--- config.mk ---
export PLATFORM = ihp-sg13g2
export DESIGN_NAME = mux4_32_flat
export DESIGN_NICKNAME = d
export VERILOG_FILES = /design/src/rtl/mux4_32_if.sv /design/src/rtl/mux4_32.sv /design/src/flat_wrapper.sv
export SDC_FILE = /design/constraint.sdc
export NUM_CORES = 1
export LEC_CHECK = 0
export BUFFER_PORTS_ARGS = -buffer_cell sg13g2_buf_2
export CAP_MARGIN = 30
export CORE_ASPECT_RATIO = 1.1
export CORE_MARGIN = 20
export CORE_UTILIZATION = 30
export CTS_CLUSTER_SIZE = 5
export DETAILED_ROUTE_END_ITERATION = 10
export PLACE_DENSITY = 0.73
export RECOVER_POWER = 25
export SLEW_MARGIN = 20
export SYNTH_ARGS = -nofsm -noshare
export SYNTH_HDL_FRONTEND = slang
export SYNTH_SLANG_ARGS = --single-unit
--- constraint.sdc ---
create_clock -name clk -period 1.77 [get_ports clk]
set_clock_uncertainty 0.15 [all_clocks]
set_input_delay 0.0885 -clock clk [delete_from_list [all_inputs] [get_ports clk]]
set_output_delay 0.0885 -clock clk [all_outputs]
set_load 0.01 [all_outputs]
--- src/rtl/mux4_32_if.sv ---
// Bus bundle for the 4:1 mux: select, four data inputs, and the combinational and registered results.
// The master drives select and data; the slave returns the mux outputs.
interface mux4_32_if #(
  parameter int WIDTH = 32
);
  logic [1:0]       s;
  logic [WIDTH-1:0] d0;
  logic [WIDTH-1:0] d1;
  logic [WIDTH-1:0] d2;
  logic [WIDTH-1:0] d3;
  logic [WIDTH-1:0] y;
  logic [3:0]       sel_oh;
  logic [WIDTH-1:0] y_q;
  logic             chg;

  modport master (
    output s, d0, d1, d2, d3,
    input  y, sel_oh, y_q, chg
  );

  modport slave (
    input  s, d0, d1, d2, d3,
    output y, sel_oh, y_q, chg
  );
endinterface

--- src/rtl/mux4_32.sv ---
// 4:1 WIDTH-bit mux with a one-hot select decode, a registered copy of the output,
// and a one-cycle pulse whenever the selected value differs from the registered copy.
module mux4_32 #(
  parameter int WIDTH = 32
) (
  input logic      clk,
  input logic      rst,
  mux4_32_if.slave bus
);

  logic [WIDTH-1:0] y_mux;
  logic [3:0]       sel_dec;

  // An undefined select propagates X rather than falling back to any input.
  always_comb begin
    y_mux   = 'x;
    sel_dec = 'x;
    case (bus.s)
      2'b00: begin y_mux = bus.d0; sel_dec = 4'b0001; end
      2'b01: begin y_mux = bus.d1; sel_dec = 4'b0010; end
      2'b10: begin y_mux = bus.d2; sel_dec = 4'b0100; end
      2'b11: begin y_mux = bus.d3; sel_dec = 4'b1000; end
      default: begin y_mux = 'x; sel_dec = 'x; end
    endcase
  end

  assign bus.y      = y_mux;
  assign bus.sel_oh = sel_dec;

  // chg compares the incoming value against the copy still held in y_q.
  always_ff @(posedge clk) begin
    if (rst) begin
      bus.y_q <= '0;
      bus.chg <= 1'b0;
    end else begin
      bus.y_q <= y_mux;
      bus.chg <= (y_mux != bus.y_q);
    end
  end

endmodule

--- src/flat_wrapper.sv ---
// flat-port wrapper written by rule: the top's interface ports become plain ports
module mux4_32_flat 
#(
  parameter int WIDTH = 32
)
  (clk, rst, bus_s, bus_d0, bus_d1, bus_d2, bus_d3, bus_y, bus_sel_oh, bus_y_q, bus_chg);
  mux4_32_if #(.WIDTH(WIDTH)) bus_i ();
  input logic clk;
  input logic rst;
  input wire logic [$bits(bus_i.s)-1:0] bus_s;
  input wire logic [$bits(bus_i.d0)-1:0] bus_d0;
  input wire logic [$bits(bus_i.d1)-1:0] bus_d1;
  input wire logic [$bits(bus_i.d2)-1:0] bus_d2;
  input wire logic [$bits(bus_i.d3)-1:0] bus_d3;
  output wire logic [$bits(bus_i.y)-1:0] bus_y;
  output wire logic [$bits(bus_i.sel_oh)-1:0] bus_sel_oh;
  output wire logic [$bits(bus_i.y_q)-1:0] bus_y_q;
  output wire logic [$bits(bus_i.chg)-1:0] bus_chg;
  assign bus_i.s = bus_s;
  assign bus_i.d0 = bus_d0;
  assign bus_i.d1 = bus_d1;
  assign bus_i.d2 = bus_d2;
  assign bus_i.d3 = bus_d3;
  assign bus_y = bus_i.y;
  assign bus_sel_oh = bus_i.sel_oh;
  assign bus_y_q = bus_i.y_q;
  assign bus_chg = bus_i.chg;
  mux4_32 #(.WIDTH(WIDTH)) u_core (.clk(clk), .rst(rst), .bus(bus_i));
endmodule
==> results.yml <==
worst_hold_path:
  min_to: "u_core.bus.y_q[31]"
  min_from: "bus_d0[31]"
  min_path_cells: 3
  min_path_type: "input pin to register"
layout:
  diodes: 0
  seq_area_mm2: 0.00162
  area_growth_pct: 51.3
  fill_cells: 839
  drive_above_1_share_pct: 45.7
  mostFrequentLayoutCell: "buf_2"
  final_cell_mix: "buf_2 (183), nor2b_1 (35), dfrbpq_1 (33), tiehi (33), buf_1 (32)"
  utilization_pct: 47.0
  nets: 569
  multi_input_area_mm2: 0.00239
setup_path:
  crit_fanout: 8
  cp.required_ps: 1720
  critPathLaunchType: "input pin"
  r2r_cells: 5
  r2r_start: "u_core.bus.y_q[5]"
  cp.arrival_ps: 1370
  r2r_slack_ps: 610
  r2r_end: "u_core.bus.chg"
  critPathKind: "input pin to register"
  cp-end-kind: "register"
clock_tree:
  cts_buffer_depth: 2
  post-cts-setup-buffers: 0
  cts.sinks: 33
  cts-htree-levels: 3
  cts_tree: "built"
  cts_made_buffers: 9
  clock_latency_ps: 220
  path_clk_slew_ps: 40
  cts_resized: 0
  cts-root-buf: "buf_4"
global_routing:
  antenna_found_initial: 0
  metal4_usage_pct: 0
  grt_first_pass_wirelength_um: 19100
  grt_max_degree: 9
  use_metal2_pct: 18.3
  grt_use_metal3_pct: 10.7
  overflow: 0
  grt_use_total_pct: 6.99
  grt_pass1_vias: 2469
  busiest_layer: "Metal2"
logic_synthesis:
  netlist_top_cells_area: "dfrbpq_1 (38%), mux4_1 (25%), nor2b_1 (7.5%)"
  synth_cell_types: 25
  avgSynthCellArea_um2: 22.8
  synth_cells: 187
  synth_warnings: 1
  synth_top_area_share_pct: 37.9
  synth_area_mm2: 0.00426
  synth_seq_cells: 33
  ys_seq_area_share_pct: 37.9
  yosys.area.top_type: "dfrbpq_1"
placed_design:
  place.gp.congestion: 0.608
  hpwl_um: 12100
  portBuffers: 200
pwr:
  powerDensity_mw_per_mm2: 314
  p_total_mw: 2.02
  leakagePower_nw: 491
  ir_worst_vdd_mv: 4.01
die:
  dieArea_mm2: 0.0253
  ioPinCount: 201
  tapCellCount: 0
  dieHeight_um: 165
  die_x_um: 154
  start_util_pct: 31.1
  rows: 32
  core_area_mm2: 0.0137
status:
  outcome: "complete, no violations"
job:
  drv_cap: 0
timing:
  fin_hold_ws_ps: 80.2
  hold_viol_final: 0
  rsz0062_at_grt: "no"
  setup_tns_ps: 0
  max_freq_mhz: 702
  finalCritPeriodShare_pct: 80.5
  slew_headroom_pct: 92.7
  period_needed_ps: 1430
  worst_pin_slew_ps: 184
  finalSetupViolCount: 0
  drv_fanout: 0
  finalMaxSlewViolations: 0
drt:
  ant_nets: 0
  detail_route.vias_per_cell: 5.02
  drc: 0
  vias: 2220
  dr.pass1.iters: 4
  wl_per_cell_um: 30.5
  finalWirelength_um: 13500
  drtIter0Drc: 77
-- logic make-up (layout without fill, tap and decap cells) --
group / count (synthesis) / count (layout) / share of synthesized area, %
flip-flops: 33 / 33 / 37.9
multiplexers: 41 / 41 / 30.6
AND/OR/NAND/NOR: 57 / 57 / 13.7
XOR/XNOR: 30 / 30 / 10.2
AO/OA/AOI/OAI: 7 / 7 / 1.62
other: 1 / 33 / 0.170
buffers and inverters: 18 / 241 / 5.79
-- per-layer routing --
metal	vias up	wire length (um)
Metal2	990	7740
Metal1	1206	-
Metal3	24	5680
Metal5	-	0
Metal4	0	83
-- timing repair --
action	CTS	global route
endpoints found under the hold margin	4	0
endpoints found under the setup margin	0	0
hold buffers	1	0
-- state kept, by name (all words and copies together), names as in the netlist --
signal and count:
u_core.bus.y_q 32, u_core.bus.chg 1
-- worst max-delay path, stage by stage --
cell and delay (ps):
buf_2 90, buf_8 110, buf_8 100, buf_2 130, buf_2 150, mux4_1 270, xnor2_1 100, nand4_1 110
a21oi_1 120, a21oi_1 80
-- layout make-up --
type | count | share of cell area, %
multi-input combinational | 135 | 37.1
timing repair buffer | 221 | 31.2
sequential | 33 | 25.1
tie | 33 | 3.72
clock buffer | 9 | 2.03
clock inverter | 7 | 0.591
inverter | 4 | 0.338
-- cells in the mapped netlist (all sizes together) --
| master | instances |
|---|---|
| nor2b | 35 |
| dfrbpq | 33 |
| mux4 | 28 |
| xor2 | 21 |
| buf | 14 |
| mux2 | 13 |
| xnor2 | 9 |
| nor4 | 6 |
| inv | 4 |
| nand2b | 4 |
| nand4 | 4 |
| a21oi | 3 |
| a22oi | 3 |
| nand2 | 2 |
| nand3 | 2 |
| nor2 | 2 |
| and2 | 1 |
| o21ai | 1 |
| or2 | 1 |
| tiehi | 1 |
-- worst max path at each step --
stage | start | end | cells past startpoint
after floorplan | bus_s[1] | u_core.bus.chg | 8
final | bus_s[0] | u_core.bus.chg | 10
after global placement | bus_s[0] | u_core.bus.chg | 10
after global routing | bus_s[0] | u_core.bus.chg | 10
after detailed placement | bus_s[0] | u_core.bus.chg | 10
after CTS | bus_s[0] | u_core.bus.chg | 10
-- through the flow --
step	cell area (um2)	std cells	setup WS, ps
after detailed placement	6300	425	71.1
final	6440	442	345
after global routing	6440	442	221
after floorplan	4490	219	428
after global placement	6300	425	111
after CTS	6490	442	306
-- power breakdown --
group          total [mW]  internal [mW]  switching, mW
logic               0.539          0.312          0.227
clock network       0.391          0.198          0.192
registers            1.09           1.07         0.0234
Power figures use the tool's default switching activity.
